## src/rtl/instr_fetch.sv

```systemverilog
// Fetch stage: owns the PC, issues reads to instr_mem and hands {instr, pc} to decode
// through an output register backed by a one-entry skid buffer. Optional: FETCH_PERF_CNT_EN.
module instr_fetch #(
    parameter int INSTR_WIDTH = 32,
    parameter int ADDR_WIDTH  = 32,
    parameter logic [ADDR_WIDTH-1:0] RESET_PC = {ADDR_WIDTH{1'b0}}
) (
    input  logic                   clk,
    input  logic                   rst,
    output logic                   mem_en,
    output logic [ADDR_WIDTH-1:0]  mem_addr,
    input  logic [INSTR_WIDTH-1:0] mem_dout,
    input  logic                   br_taken,
    input  logic [ADDR_WIDTH-1:0]  br_target,
    input  logic                   id_ready,
    output logic                   if_valid,
    output logic [INSTR_WIDTH-1:0] if_instr,
    output logic [ADDR_WIDTH-1:0]  if_pc
`ifdef FETCH_PERF_CNT_EN
    ,
    output logic [31:0]            perf_fetch_cnt,
    output logic [31:0]            perf_stall_cnt
`endif
);

    localparam logic [ADDR_WIDTH-1:0] PC_STEP    = {{(ADDR_WIDTH-3){1'b0}}, 3'd4};
    localparam logic [ADDR_WIDTH-1:0] ALIGN_MASK = {{(ADDR_WIDTH-2){1'b1}}, 2'b00};

    logic [ADDR_WIDTH-1:0]  pc_r;
    logic                   pending_r;
    logic [ADDR_WIDTH-1:0]  pending_pc_r;
    logic                   skid_valid_r;
    logic [INSTR_WIDTH-1:0] skid_instr_r;
    logic [ADDR_WIDTH-1:0]  skid_pc_r;
    logic                   issue_s;
    logic                   xfer_s;
    logic                   load_out_s;

    // Issue is withheld whenever the returning word could find nowhere to land.
    always_comb begin
        issue_s    = 1'b0;
        xfer_s     = if_valid & id_ready;
        load_out_s = ~if_valid | xfer_s;
        if (!rst && !br_taken && !skid_valid_r && !(pending_r && if_valid && !id_ready)) begin
            issue_s = 1'b1;
        end else begin
            issue_s = 1'b0;
        end
    end

    assign mem_en   = issue_s;
    assign mem_addr = pc_r;

    // PC advance and in-flight read tracking; a redirect discards the outstanding read.
    always_ff @(posedge clk) begin
        if (rst) begin
            pc_r         <= RESET_PC;
            pending_r    <= 1'b0;
            pending_pc_r <= {ADDR_WIDTH{1'b0}};
        end else if (br_taken) begin
            pc_r      <= br_target & ALIGN_MASK;
            pending_r <= 1'b0;
        end else begin
            pending_r <= issue_s;
            if (issue_s) begin
                pending_pc_r <= pc_r;
                pc_r         <= pc_r + PC_STEP;
            end
        end
    end

    // Output register and skid buffer; the skid entry is always older than the return word.
    always_ff @(posedge clk) begin
        if (rst) begin
            if_valid     <= 1'b0;
            if_instr     <= {INSTR_WIDTH{1'b0}};
            if_pc        <= {ADDR_WIDTH{1'b0}};
            skid_valid_r <= 1'b0;
            skid_instr_r <= {INSTR_WIDTH{1'b0}};
            skid_pc_r    <= {ADDR_WIDTH{1'b0}};
        end else if (br_taken) begin
            if_valid     <= 1'b0;
            skid_valid_r <= 1'b0;
        end else if (pending_r) begin
            if (load_out_s) begin
                if_valid <= 1'b1;
                if (skid_valid_r) begin
                    if_instr     <= skid_instr_r;
                    if_pc        <= skid_pc_r;
                    skid_instr_r <= mem_dout;
                    skid_pc_r    <= pending_pc_r;
                end else begin
                    if_instr <= mem_dout;
                    if_pc    <= pending_pc_r;
                end
            end else begin
                skid_valid_r <= 1'b1;
                skid_instr_r <= mem_dout;
                skid_pc_r    <= pending_pc_r;
            end
        end else if (xfer_s) begin
            if (skid_valid_r) begin
                if_instr     <= skid_instr_r;
                if_pc        <= skid_pc_r;
                skid_valid_r <= 1'b0;
            end else begin
                if_valid <= 1'b0;
            end
        end
    end

`ifdef FETCH_PERF_CNT_EN
    // Free-running transfer and stall counters; only reset clears them.
    always_ff @(posedge clk) begin
        if (rst) begin
            perf_fetch_cnt <= 32'd0;
            perf_stall_cnt <= 32'd0;
        end else begin
            if (xfer_s) begin
                perf_fetch_cnt <= perf_fetch_cnt + 32'd1;
            end
            if (if_valid && !id_ready) begin
                perf_stall_cnt <= perf_stall_cnt + 32'd1;
            end
        end
    end
`endif

endmodule
```

## config.mk

```make
export PLATFORM = asap7
export DESIGN_NAME = instr_fetch
export DESIGN_NICKNAME = d
export VERILOG_FILES = /design/src/rtl/instr_fetch.sv
export SDC_FILE = /design/constraint.sdc
export NUM_CORES = 1
export LEC_CHECK = 0
export ABC_AREA = 1
export BUFFER_PORTS_ARGS = -buffer_cell BUFx4_ASAP7_75t_R
export CAP_MARGIN = 10
export CELL_PAD_IN_SITES_DETAIL_PLACEMENT = 1
export CELL_PAD_IN_SITES_GLOBAL_PLACEMENT = 2
export CORE_ASPECT_RATIO = 2
export CORE_MARGIN = 1.5
export CORE_UTILIZATION = 37
export CORNER = TC
export DETAILED_ROUTE_END_ITERATION = 7
export PLACE_DENSITY_LB_ADDON = 0.12
export SLEW_MARGIN = 20
export SYNTH_ARGS = -nofsm -noshare
export SYNTH_HDL_FRONTEND = slang
export SYNTH_SLANG_ARGS = --single-unit
```

## constraint.sdc

```tcl
# times in ps, capacitances in fF
create_clock -name clk -period 310 [get_ports clk]
set_clock_uncertainty 15 [all_clocks]
set_input_delay 46.5 -clock clk [delete_from_list [all_inputs] [get_ports clk]]
set_output_delay 46.5 -clock clk [all_outputs]
set_load 2 [all_outputs]
```

## asap7_excerpts/config.mk

```make
# From asap7/config.mk (excerpt)
# The design's config.mk overrides what is set with ?=.
export DONT_USE_CELLS          = *x1p*_ASAP7* *xp*_ASAP7*
export DONT_USE_CELLS          += SDF* ICG*
export IO_PLACER_H             ?= M4
export IO_PLACER_V             ?= M5
export PLACE_DENSITY ?= 0.60
export MIN_ROUTING_LAYER       ?= M2
export MIN_CLK_ROUTING_LAYER   ?= M4
export MAX_ROUTING_LAYER       ?= M7
```

## asap7_excerpts/tech.lef

```lef
# From asap7/lef/asap7_tech_1x_201209.lef (excerpt)
LAYER M1
  TYPE ROUTING ;
  DIRECTION VERTICAL ;
  PITCH 0.036 ;
  WIDTH 0.018 ;
END M1
LAYER M2
  TYPE ROUTING ;
  DIRECTION HORIZONTAL ;
  WIDTH 0.018 ;
  PITCH 0.045 0.036 ;
END M2
LAYER M3
  TYPE ROUTING ;
  DIRECTION VERTICAL ;
  PITCH 0.036 ;
  WIDTH 0.018 ;
END M3
LAYER M4
  TYPE ROUTING ;
  DIRECTION HORIZONTAL ;
  PITCH 0.048 ;
  WIDTH 0.024 ;
END M4
LAYER M5
  TYPE ROUTING ;
  DIRECTION VERTICAL ;
  PITCH 0.048 ;
  WIDTH 0.024 ;
END M5
LAYER M6
  TYPE ROUTING ;
  DIRECTION HORIZONTAL ;
  PITCH 0.064 ;
  WIDTH 0.032 ;
END M6
LAYER M7
  TYPE ROUTING ;
  DIRECTION VERTICAL ;
  PITCH 0.064 ;
  WIDTH 0.032 ;
  TYPE ROUTING ;
  DIRECTION VERTICAL ;
END M7
# From asap7/lef/asap7sc7p5t_28_R_1x_220121a.lef (excerpt)
SITE asap7sc7p5t
  CLASS CORE ;
  SIZE 0.054 BY 0.270 ;
END asap7sc7p5t
```

## asap7_excerpts/setRC.tcl

```tcl
# From asap7/setRC.tcl (excerpt)
# kohm/um and fF/um, for estimates until the routed wires are extracted.
set_layer_rc -layer M2 -resistance 4.62311E-02 -capacitance 1.84542E-01
set_layer_rc -layer M3 -resistance 3.63251E-02 -capacitance 1.53955E-01
set_layer_rc -layer M4 -resistance 2.03083E-02 -capacitance 1.89434E-01
set_layer_rc -layer M5 -resistance 1.93005E-02 -capacitance 1.71593E-01
set_layer_rc -layer M6 -resistance 1.18619E-02 -capacitance 1.76146E-01
set_layer_rc -layer M7 -resistance 1.25311E-02 -capacitance 1.47030E-01
set_wire_rc -signal -resistance 3.23151E-02 -capacitance 1.73323E-01
set_wire_rc -clock -resistance 5.13971E-02 -capacitance 1.44549E-01
```

## asap7_excerpts/cells.lib

```liberty
/* Excerpt of the cell library that the flow read, with its values unchanged. Cells: for some kinds
   of gate, the type with the most total area after synthesis (run 1). It also covers part of the
   worst setup path after synthesis (run 1). Some of that path's arcs have their delay table, with
   only the index points near the path's slews and loads. The other tables are samples, cut to their
   first index points. All files have the units and conditions of the first. Other cells, attributes
   and tables are omitted. */
/* asap7/lib/NLDM/asap7sc7p5t_AO_RVT_TT_nldm_211120.lib.gz */
library (asap7sc7p5t_AO_RVT_TT_nldm_211120) {
  delay_model : table_lookup;
  capacitive_load_unit (1,ff);
  leakage_power_unit : "1pW";
  time_unit : "1ps";
  voltage_unit : "1V";
  nom_temperature : 25;
  nom_voltage : 0.7;
  operating_conditions (PVT_0P7V_25C) {
    process : 1;
    temperature : 25;
    voltage : 0.7;
  }
  lu_table_template (delay_template_7x7_x1) {
    variable_1 : input_net_transition;
    variable_2 : total_output_net_capacitance;
  }
  cell (AO21x1_ASAP7_75t_R) {
    area : 0.08748;
    pin (Y) {
      direction : output;
      function : "(A1 * A2) + (B)";
      max_capacitance : 46.08;
      timing () {
        related_pin : "A1";
        timing_sense : positive_unate;
        timing_type : combinational;
        cell_fall (delay_template_7x7_x1) {
          index_1 ("20, 40, 80");
          index_2 ("0.72, 1.44");
          values ( \
            "24.4273, 27.4572", \
            "29.9196, 33.0527", \
            "37.4254, 40.6912" \
          );
        }
      }
    }
    pin (A1) {
      direction : input;
      capacitance : 0.556025;
    }
    pin (A2) {
      direction : input;
      capacitance : 0.57002;
    }
    pin (B) {
      direction : input;
      capacitance : 0.570737;
    }
  }
  cell (AOI21x1_ASAP7_75t_R) {
    area : 0.11664;
    leakage_power () {
      value : 126.959;
    }
    pin (Y) {
      direction : output;
      function : "(!A1 * !B) + (!A2 * !B)";
      max_capacitance : 23.04;
      timing () {
        related_pin : "A1";
        timing_sense : negative_unate;
        timing_type : combinational;
        cell_rise (delay_template_7x7_x1) {
          index_1 ("5, 10, 20");
          index_2 ("0.36, 0.72");
          values ( \
            "8.22399, 9.76198", \
            "9.4793, 11.0027", \
            "11.3523, 13.1862" \
          );
        }
      }
    }
    pin (A1) {
      direction : input;
      capacitance : 1.11252;
    }
    pin (A2) {
      direction : input;
      capacitance : 0.963289;
    }
    pin (B) {
      direction : input;
      capacitance : 1.13437;
    }
  }
}
/* asap7/lib/NLDM/asap7sc7p5t_OA_RVT_TT_nldm_211120.lib.gz */
library (asap7sc7p5t_OA_RVT_TT_nldm_211120) {
  cell (OA211x2_ASAP7_75t_R) {
    area : 0.11664;
    leakage_power () {
      value : 158.446;
    }
    pin (Y) {
      direction : output;
      function : "(A1 * B * C) + (A2 * B * C)";
      max_capacitance : 92.16;
    }
    pin (A1) {
      direction : input;
      capacitance : 0.488092;
    }
    pin (A2) {
      direction : input;
      capacitance : 0.516908;
    }
    pin (B) {
      direction : input;
      capacitance : 0.393812;
    }
    pin (C) {
      direction : input;
      capacitance : 0.404454;
    }
  }
}
/* asap7/lib/NLDM/asap7sc7p5t_SEQ_RVT_TT_nldm_220123.lib */
library (asap7sc7p5t_SEQ_RVT_TT_nldm_220123) {
  lu_table_template (delay_template_7x7) {
    variable_1 : input_net_transition;
    variable_2 : total_output_net_capacitance;
  }
  power_lut_template (passive_power_template_7x1) {
    variable_1 : input_transition_time;
  }
  cell (DFFHQNx1_ASAP7_75t_R) {
    area : 0.2916;
    leakage_power () {
      value : 229.737;
    }
    pin (QN) {
      direction : output;
      function : "IQN";
      max_capacitance : 46.08;
      timing () {
        related_pin : "CLK";
        timing_sense : non_unate;
        timing_type : rising_edge;
        cell_rise (delay_template_7x7) {
          index_1 ("5, 10");
          index_2 ("1.44, 2.88, 5.76, 11.52");
          values ( \
            "51.7585, 59.6949, 73.0025, 96.6372", \
            "53.4897, 61.4278, 74.7336, 98.3684" \
          );
        }
      }
    }
    pin (CLK) {
      direction : input;
      capacitance : 0.474736;
      internal_power () {
        when : "(!D * !QN)";
        fall_power (passive_power_template_7x1) {
          index_1 ("5, 10, 20");
          values ( \
            "0.573837, 0.570405, 0.564506" \
          );
        }
      }
    }
    pin (D) {
      direction : input;
      capacitance : 0.558822;
    }
    ff (IQN,IQNN) {
      clocked_on : "CLK";
      next_state : "!D";
    }
  }
}
/* asap7/lib/NLDM/asap7sc7p5t_SIMPLE_RVT_TT_nldm_211120.lib.gz */
library (asap7sc7p5t_SIMPLE_RVT_TT_nldm_211120) {
  lu_table_template (delay_template_7x7_x1) {
    variable_1 : input_net_transition;
    variable_2 : total_output_net_capacitance;
  }
  cell (NAND2x1_ASAP7_75t_R) {
    area : 0.08748;
    leakage_power () {
      value : 91.2355;
    }
    pin (Y) {
      direction : output;
      function : "(!A) + (!B)";
      max_capacitance : 46.08;
      timing () {
        related_pin : "A";
        timing_sense : negative_unate;
        timing_type : combinational;
        cell_rise (delay_template_7x7_x1) {
          index_1 ("20, 40");
          index_2 ("1.44, 2.88");
          values ( \
            "18.7545, 24.5881", \
            "25.3203, 32.1452" \
          );
        }
      }
      timing () {
        related_pin : "B";
        timing_sense : negative_unate;
        timing_type : combinational;
        cell_rise (delay_template_7x7_x1) {
          index_1 ("10, 20, 40, 80");
          index_2 ("1.44, 2.88");
          values ( \
            "13.1686, 19.0423", \
            "16.7799, 22.6515", \
            "22.5123, 29.8862", \
            "30.6965, 40.686" \
          );
        }
      }
    }
    pin (A) {
      direction : input;
      capacitance : 0.990183;
    }
    pin (B) {
      direction : input;
      capacitance : 0.990331;
    }
  }
  cell (NOR2x1_ASAP7_75t_R) {
    area : 0.08748;
    pin (Y) {
      direction : output;
      function : "(!A * !B)";
      max_capacitance : 46.08;
      timing () {
        related_pin : "A";
        timing_sense : negative_unate;
        timing_type : combinational;
        cell_fall (delay_template_7x7_x1) {
          index_1 ("10, 20, 40, 80, 160");
          index_2 ("2.88, 5.76, 11.52");
          values ( \
            "17.715, 27.2421, 45.9406", \
            "21.2972, 30.6636, 49.3392", \
            "28.065, 37.7846, 56.781", \
            "37.7984, 50.833, 71.2877", \
            "51.2644, 69.1063, 96.1583" \
          );
        }
      }
      timing () {
        related_pin : "B";
        timing_sense : negative_unate;
        timing_type : combinational;
        cell_fall (delay_template_7x7_x1) {
          index_1 ("20, 40, 80");
          index_2 ("1.44, 2.88, 5.76");
          values ( \
            "14.8341, 19.867, 29.299", \
            "19.5744, 26.2043, 36.3938", \
            "25.9605, 35.1044, 48.7026" \
          );
        }
      }
    }
    pin (A) {
      direction : input;
      capacitance : 1.00136;
    }
    pin (B) {
      direction : input;
      capacitance : 1.01718;
    }
  }
}
```

# Cells and area after synthesis (run 1), for the excerpt's cell types
# synth_cell_usage
cell	count	total_area_um2
DFFHQNx1	187	54.529
AOI21x1	122	14.230
AO21x1	149	13.035
NAND2x1	124	10.848
OA211x2	67	7.815
NOR2x1	50	4.374
types not in the excerpt (24)	395	32.484
all cells	1094	137.314

# Slew, load and delay along the worst setup path after synthesis (run 1)
# No wires, ideal clock.
# synth_path_start
kind	reg-to-reg
launch_clk_at_ps	0.0
# synth_arcs
cell	pins	edge_in_out	in_slew_ps	fanout	load_fF	arc_delay_ps	out_arrival_ps
DFFHQNx1	CLK -> QN	rise -> rise	0.0	5	4.64	66.1	66.1
NOR2x1	A -> Y	rise -> fall	51.6	4	3.49	33.1	99.2
NAND2x1	A -> Y	fall -> rise	37.0	3	2.67	30.0	129.2
NOR2x1	A -> Y	rise -> fall	35.1	4	3.52	28.5	157.8
NAND2x1	B -> Y	fall -> rise	33.3	2	1.97	23.1	180.9
NOR2x1	B -> Y	rise -> fall	26.5	2	1.51	16.6	197.5
AO21x1	A1 -> Y	fall -> fall	24.9	1	1.11	27.5	225.0
AOI21x1	A1 -> Y	fall -> rise	13.0	1	0.56	10.9	235.9
# synth_path_end
t_arrival_ps	235.9
required_ps	273.5
path_slack_ps	37.5

==> impl_metrics.ini, run 1 <==
[hold_path]
hold_start = rst
holdCritPathClass = in -> reg

[cts]
cts_buffers = 17
cts.sinks = 187
clk_latency_ps = 82
cts_buffer_depth = 2
cts.clk_slew.worst_paths_ps = 14
h-tree-depth = 4
cts_root_buffer = BUFx8
cts_tree = done

[placement]
dp_hpwl_um = 2370
numPortBuffers = 159
place_area_sq_um = 157
routabilityCongestion = 0.522

[routing]
wl_m2_um = 1360
m3_length_um = 1800
drtIter0Drc = 143
wl_m4_um = 173
avgViaCountPerCell = 6.49
first_pass_iters = 4
routed_wl_um = 3390
routed.top_layer = M5
drcViolationCount = 0
detail_route.wl_per_cell_um = 2.20
detail-route-antenna-nets = 0
dr_total_vias = 10000

[floorplan]
coreArea_sq_um = 367
dieArea_sq_um = 503
initial_utilization = 0.374
rows = 100
num_io_pins = 166
chipHeight_um = 30.2
die_w_um = 16.6

[synth]
yosys-top-cells-count = 187 x DFFHQNx1, 149 x AO21x1, 137 x INVx1
synth.distinct_cells = 30
syn_area_per_cell_sq_um = 0.126
syn_area_sq_um = 137
synth_area_leader_cell = DFFHQNx1
async_flop_share = 0
synth_cells = 1094
ys_seq_area_frac = 0.397
synth_top_area_frac = 0.397
yosys-top-cells-area = DFFHQNx1 40%, AOI21x1 10%, AO21x1 9.5%, NAND2x1 7.9%, OA211x2 5.7%
ys_warn_count = 1
synth_flop_cell = DFFHQNx1
ys_ff_latch = 187
synth.most_common_cell = DFFHQNx1

[sta]
slew_headroom = 0.229
worstMarginPinSlew_ps = 247
min_period_over_period = 0.979
max_freq_ghz = 3.30
finalCriticalPeriod_ps = 303
setup_viol = 0
drv_slew = 0
finalHoldViolCount = 0

[critical_path]
cp-end-kind = register
start_kind = register
crit_slowest_cell = DFFHQNx2
path_cells = BUFx3 -> OA21x2 -> OR2x2 -> NOR2x2 -> BUFx6f -> AO21x1 -> BUFx2 -> AOI21x1
crit_type = reg -> reg
critical-path-max-stage-delay_ps = 61
cp.arrival_ps = 352
critPathRequiredTime_ps = 358
rr_startpoint = skid_valid_r
cp_max_fo = 62
setup.worst_path.start = skid_valid_r

[cells_and_area]
layout-area-overhead-vs-synth_pct = 25.9
final_cell_area_sq_um = 173
drive_above_1_share = 0.381
nNetsFinal = 1397
diodes = 0
fillerInstances = 2427

[grt]
grt_pass1_wl_um = 5350
grt-ovfl-total = 0
grt_start_max_net_pins = 104
grt_pass1_vias = 10100
track_usage = 0.0825

[pwr]
vdd_drop_max_uv = 4370
leakagePower_nw = 170
p_total_mw = 1.82
power_density_mw_per_mm2 = 10500

[status]
status = finished, final reports clean

[run]
maxCapViolations = 0
sequential cells by signal, indices dropped and copies added, names as in the netlist:
register	cells
if_pc	30
if_instr	32
mem_addr	30
if_valid	1
skid_instr_r	32
pending_r	1
skid_pc_r	30
skid_valid_r	1
pending_pc_r	30
worst max-delay path, delay by kind of cell (launching register included):
kind / cells / cell delay (ps)
buf+inv: 3 / 89
compound gates: 3 / 70
flops: 1 / 61
simple gates: 2 / 38
routing by layer:
metal,vias to the layer above,global-route usage
M7,-,0
M6,0,0
M5,0,0.0180
M4,62,0.0239
M3,305,0.185
M2,5555,0.170
M1,4089,-
timing repair:
item,CTS,global route
setup buffers,11,0
resized for setup,3,3
cloned,1,0
setup endpoints to repair,1,14
endpoints found under the hold margin,62,0
hold buffers,88,0
pin swaps,2,1
cells in the final DEF, fill, tap and decap left out, types with 6 or more instances in the layout:
cell type  count
BUFx16f       16
BUFx4        160
NAND2x1      123
AOI22x1       16
OAI21x1       16
OR3x1          7
NAND3x1        8
OA211x2       67
DFFHQNx1     186
BUFx6f         8
BUFx2         89
INVx1        136
NOR2x2         6
AO21x1       149
NOR2x1        49
AOI211x1       8
AND2x2        21
INVx3          6
AOI21x1      122
BUFx3         37
OA21x2        68
power breakdown:
group / internal [mW] / switching, mW
clock: 0.503 / 0.314
sequential: 0.747 / 0.0210
combinational: 0.117 / 0.114
total: 1.37 / 0.449
cell type report:
class,count,area [sq um],share of cell area
multi-input cells,678,69.5,0.402
repair buffers,297,28.2,0.163
clock buffers,24,7.13,0.0412
tie cells,4,0.175,0.00101
inverters,144,6.49,0.0375
clock inverters,8,0.977,0.00565
well taps,200,5.83,0.0337
flip-flops and latches,187,54.5,0.316
worst paths after layout:
path,to,slack (ps),cells past startpoint
max,skid_instr_r[28],7,8
min,skid_instr_r[26],5,3
max reg2reg,skid_instr_r[28],7,8
min reg2reg,skid_instr_r[29],38,1
per-stage QoR:
step	worst slack, ps	util	TNS, ps	instances	hold WS, ps
3_3_place_gp	11.2	0.428	0	1411	37.3
3_5_place_dp	9.94	0.428	0	1411	38.0
5_1_grt	-0.405	0.470	-0.936	1542	2.15
4_1_cts	0.149	0.471	0	1543	0.375
2_1_floorplan	37.5	-	0	1097	36.3
6_report	6.56	0.470	0	1542	4.91
logic make-up after synthesis:
group / after synthesis / synth area share
buffers and inverters: 228 / 0.0972
other: 1 / 0.000319
XOR/XNOR: 3 / 0.00361
AO/OA/AOI/OAI: 448 / 0.349
AND/OR/NAND/NOR: 227 / 0.153
flip-flops: 187 / 0.397
Power figures use the tool's default switching activity.
==> run 2, diff against run 1 <==
- SETUP_SLACK_MARGIN: default -> 15.0
==> impl_metrics.ini, run 2 (synthesis gave the netlist of run 1 again) <==
[sta]
setup_viol = 0
finalHoldViolCount = 0
min_period_over_period = 0.986
max_freq_ghz = 3.27
worstMarginPinSlew_ps = 192
rsz0062_at_grt = yes
fin_setup_tns_ps = 0
slew_headroom = 0.399
drv_slew = 0
finalCriticalPeriod_ps = 306

[critical_path]
cp_max_fo = 42
start_kind = register
r2r_end = if_instr[7]
reg2regPathDepth = 8
crit_slowest_cell = DFFHQNx2
critPathRequiredTime_ps = 360
path_cells = BUFx3 -> AND2x2 -> INVx1 -> NAND2x1 -> NOR2x2 -> BUFx24 -> NAND2x2 -> OA211x2
crit_type = reg -> reg
cp.arrival_ps = 355
ff2ff_setup_slack_ps = 4
cp-end-kind = register
critical-path-max-stage-delay_ps = 61
rr_startpoint = skid_valid_r

[pwr]
power_density_mw_per_mm2 = 10500
p_total_mw = 1.82
leakagePower_nw = 173
vdd_drop_max_uv = 4390

[grt]
grt-ovfl-total = 0
track_usage = 0.0823
grt_pass1_wl_um = 5340
grt_start_max_net_pins = 104
grt_pass1_vias = 10000

[floorplan]
initial_utilization = 0.374
coreArea_sq_um = 367
chipHeight_um = 30.2
num_io_pins = 166
rows = 100
die_w_um = 16.6
dieArea_sq_um = 503

[hold_path]
holdCritPathClass = in -> reg
min_path_cells = 5
min_to = skid_instr_r[24]
hold_start = mem_dout[24]

[routing]
routed_wl_um = 3400
drtIter0Drc = 153
wl_m2_um = 1340
avgViaCountPerCell = 6.50
m3_length_um = 1820
dr_total_vias = 10000
wl_m4_um = 178
detail-route-antenna-nets = 0
drcViolationCount = 0
first_pass_iters = 4
detail_route.wl_per_cell_um = 2.21

[status]
status = finished, final reports clean

[cts]
cts_root_buffer = BUFx8
h-tree-depth = 4
cts_buffers = 17
cts_tree = done
clk_latency_ps = 82
cts.sinks = 187
cts_buffer_depth = 2
cts.clk_slew.worst_paths_ps = 14

[run]
maxCapViolations = 0

[cells_and_area]
layout-area-overhead-vs-synth_pct = 26.6
layout_commonest_cell = DFFHQNx1
nNetsFinal = 1395
top_regs = if_instr x32, skid_instr_r x32
final_cell_mix = 185 x DFFHQNx1, 159 x BUFx4, 149 x AO21x1, 136 x INVx1, 122 x AOI21x1
drive_above_1_share = 0.387
diodes = 0

[placement]
numPortBuffers = 159
routabilityCongestion = 0.522
dp_hpwl_um = 2370
[run 2: cell count changes in the layout (fill, tap and decap cells not counted), sizes merged]
cell and change:
BUF -2
[run 2: worst max-delay path, delay by kind of cell (launching register included)]
family	cells	cell delay, ps
and+or+nand+nor	4	88
buffers and inverters	3	70
DFF	1	61
AOI/OAI and AO/OA	1	30
[run 2: final cells by class]
type / instances / area (sq um)
fillers: 2415 / 194
multi-input cells: 678 / 70.0
flip-flops and latches: 187 / 54.6
repair buffers: 295 / 28.6
clock buffers: 24 / 7.13
inverters: 144 / 6.49
well taps: 200 / 5.83
clock inverters: 8 / 0.977
tie cells: 4 / 0.175
[run 2: what timing repair did]
item,CTS,global route
endpoints found under the setup margin,5,80
hold buffers,81,0
setup buffers,11,4
resized for setup,5,19
cloned,1,0
pin swaps,2,5
endpoints found under the hold margin,62,0
[run 2: how the worst max path moves through the flow]
stage | start | to | slack [ps]
2_1_floorplan | mem_addr[18] | mem_addr[28] | 38
3_3_place_gp | skid_valid_r | mem_en | 11
3_5_place_dp | skid_valid_r | mem_en | 10
4_1_cts | if_valid | mem_en | 9
5_1_grt | skid_valid_r | if_instr[4] | 2
6_report | skid_valid_r | if_instr[7] | 4
[run 2: power breakdown]
group	switching (mW)	internal, mW	leakage, nW
logic	0.115	0.117	119
clock network	0.313	0.503	12.2
registers	0.0210	0.748	41.5
[run 2: routing by layer]
metal | part of all wire | track usage
M6 | 0 | 0
M2 | 0.40 | 0.170
M3 | 0.53 | 0.184
M4 | 0.052 | 0.0239
M7 | 0 | 0
M5 | 0.018 | 0.0180
[run 2: metrics by stage]
step	cells	worst slack (ps)	util	hold WS, ps	instance area, sq um
6_report	1540	4.42	0.473	12.9	174
5_1_grt	1540	1.60	0.473	10.3	174
4_1_cts	1536	9.39	0.469	8.44	172
3_5_place_dp	1411	9.94	0.428	38.0	157
3_3_place_gp	1411	11.2	0.428	37.3	157
2_1_floorplan	1097	37.5	-	36.3	137
==> run 3, diff against run 2 <==
- CELL_PAD_IN_SITES_DETAIL_PLACEMENT: 1 -> 0
- CELL_PAD_IN_SITES_GLOBAL_PLACEMENT: 2 -> 1
- CORE_UTILIZATION: 37 -> 45
- SKIP_CTS_REPAIR_TIMING: default -> 1
==> impl_metrics.ini, run 3 (synthesis gave the netlist of run 1 again) <==
[floorplan]
num_io_pins = 166
die_w_um = 15.4
dieArea_sq_um = 425
coreArea_sq_um = 303
initial_utilization = 0.454
rows = 91
chipHeight_um = 27.7

[status]
failed_checks = negative setup slack
status = complete, but fails checks

[placement]
pre_cts_slack_ps = 15.6
dp_hpwl_um = 2150
routabilityCongestion = 0.536
place_area_sq_um = 156
numPortBuffers = 159
dp.cells = 1389

[cts]
cts_root_buffer = BUFx8
cts.sinks = 187
clk_latency_ps = 81
cts_buffer_depth = 2
h-tree-depth = 4
cts.clk_slew.worst_paths_ps = 13
cts_tree = done
cts_buffers = 17

[critical_path]
crit_type = reg -> out
critPathRequiredTime_ps = 249
cp.arrival_ps = 257
critical-path-max-stage-delay_ps = 66
crit_family = flip-flops
cp_max_fo = 5
crit_slowest_cell = DFFHQNx1
start_kind = register
path_buf_inv = 3
path_cells = INVx3 -> AND3x4 -> NOR2x2 -> BUFx12f -> BUFx6f
cp-end-kind = output pin

[sta]
min_period_over_period = 1.03
rsz0062_at_grt = yes
max_freq_ghz = 3.14
whs_ps = 1.35
setup_viol = 1
slew_headroom = 0.425
fin_ws_ps = -8.57
worstMarginPinSlew_ps = 184
fin_setup_tns_ps = -8.57
finalCriticalPeriod_ps = 319
drv_slew = 0
finalHoldViolCount = 0

[cells_and_area]
final_cell_mix = 184 x DFFHQNx1, 160 x BUFx4, 149 x AO21x1, 136 x INVx1, 122 x AOI21x1
top_regs = if_instr x32, skid_instr_r x32
final_cell_area_sq_um = 176
diodes = 0
fin_cells = 1538
final_util = 0.583
fillerInstances = 1675
nNetsFinal = 1411
drive_above_1_share = 0.392
layout_commonest_cell = DFFHQNx1
layout-area-overhead-vs-synth_pct = 28.4

[pwr]
power_density_mw_per_mm2 = 10200
leakagePower_nw = 183
p_total_mw = 1.80
vdd_drop_max_uv = 4860

[routing]
first_pass_iters = 4
drtIter0Drc = 175
avgViaCountPerCell = 6.50
detail-route-antenna-nets = 0
detail_route.wl_per_cell_um = 2.09
dr_total_vias = 9999
routed_wl_um = 3210
drcViolationCount = 0

[grt]
track_usage = 0.0866
grtUsagem3 = 0.189
m4_usage = 0.0290
grt_pass1_wl_um = 4690
use_m2 = 0.180
grt_busiest_layer = M3
grt_pass1_vias = 8987
grt-ovfl-total = 0
grt_start_max_net_pins = 89

[hold_path]
holdCritPathClass = in -> reg

[run]
maxCapViolations = 0
[run 3: changes by cell type in the layout (fill, tap and decap cells not counted), sizes merged]
cell and delta:
BUF +18, INV -1, CKINVDC -1
[run 3: power by group]
| part | switching, mW | internal (mW) |
|---|---|---|
| clock | 0.299 | 0.501 |
| sequential | 0.0217 | 0.748 |
| combinational | 0.113 | 0.117 |
[run 3: routing by layer]
metal | wire (um) | vias to the layer above | share of wire
M1 | - | 4117 | -
M2 | 1210 | 5419 | 0.38
M3 | 1700 | 401 | 0.53
M4 | 239 | 62 | 0.074
M5 | 68 | 0 | 0.021
M6 | 0 | 0 | 0
M7 | 0 | - | 0
[run 3: layout make-up]
type                    instances  area (sq um)  share of cell area
multi-input cells             678          69.8               0.396
flip-flops and latches        187          54.6               0.310
repair buffers                310          32.0               0.182
clock buffers                  27          7.29              0.0414
inverters                     144          6.58              0.0373
well taps                     182          5.31              0.0301
clock inverters                 5         0.452             0.00256
tie cells                       4         0.175            0.000992
repair inverters                1         0.146            0.000827
[run 3: worst min-delay path: cells and delay by family]
family	cells	cell delay, ps
AOI/OAI and AO/OA	3	27
buffers and inverters	1	22
and+or+nand+nor	1	13
[run 3: path summary, 6_finish.rpt]
check                                 startpoint               end  slack [ps]  depth (start not counted)
worst max register to register      skid_valid_r     skid_pc_r[24]           8                         10
worst max-delay path                   pending_r            mem_en          -9                          5
worst min-delay path               br_target[28]      mem_addr[28]           1                          5
worst min register to register  skid_instr_r[28]  skid_instr_r[28]          37                          1
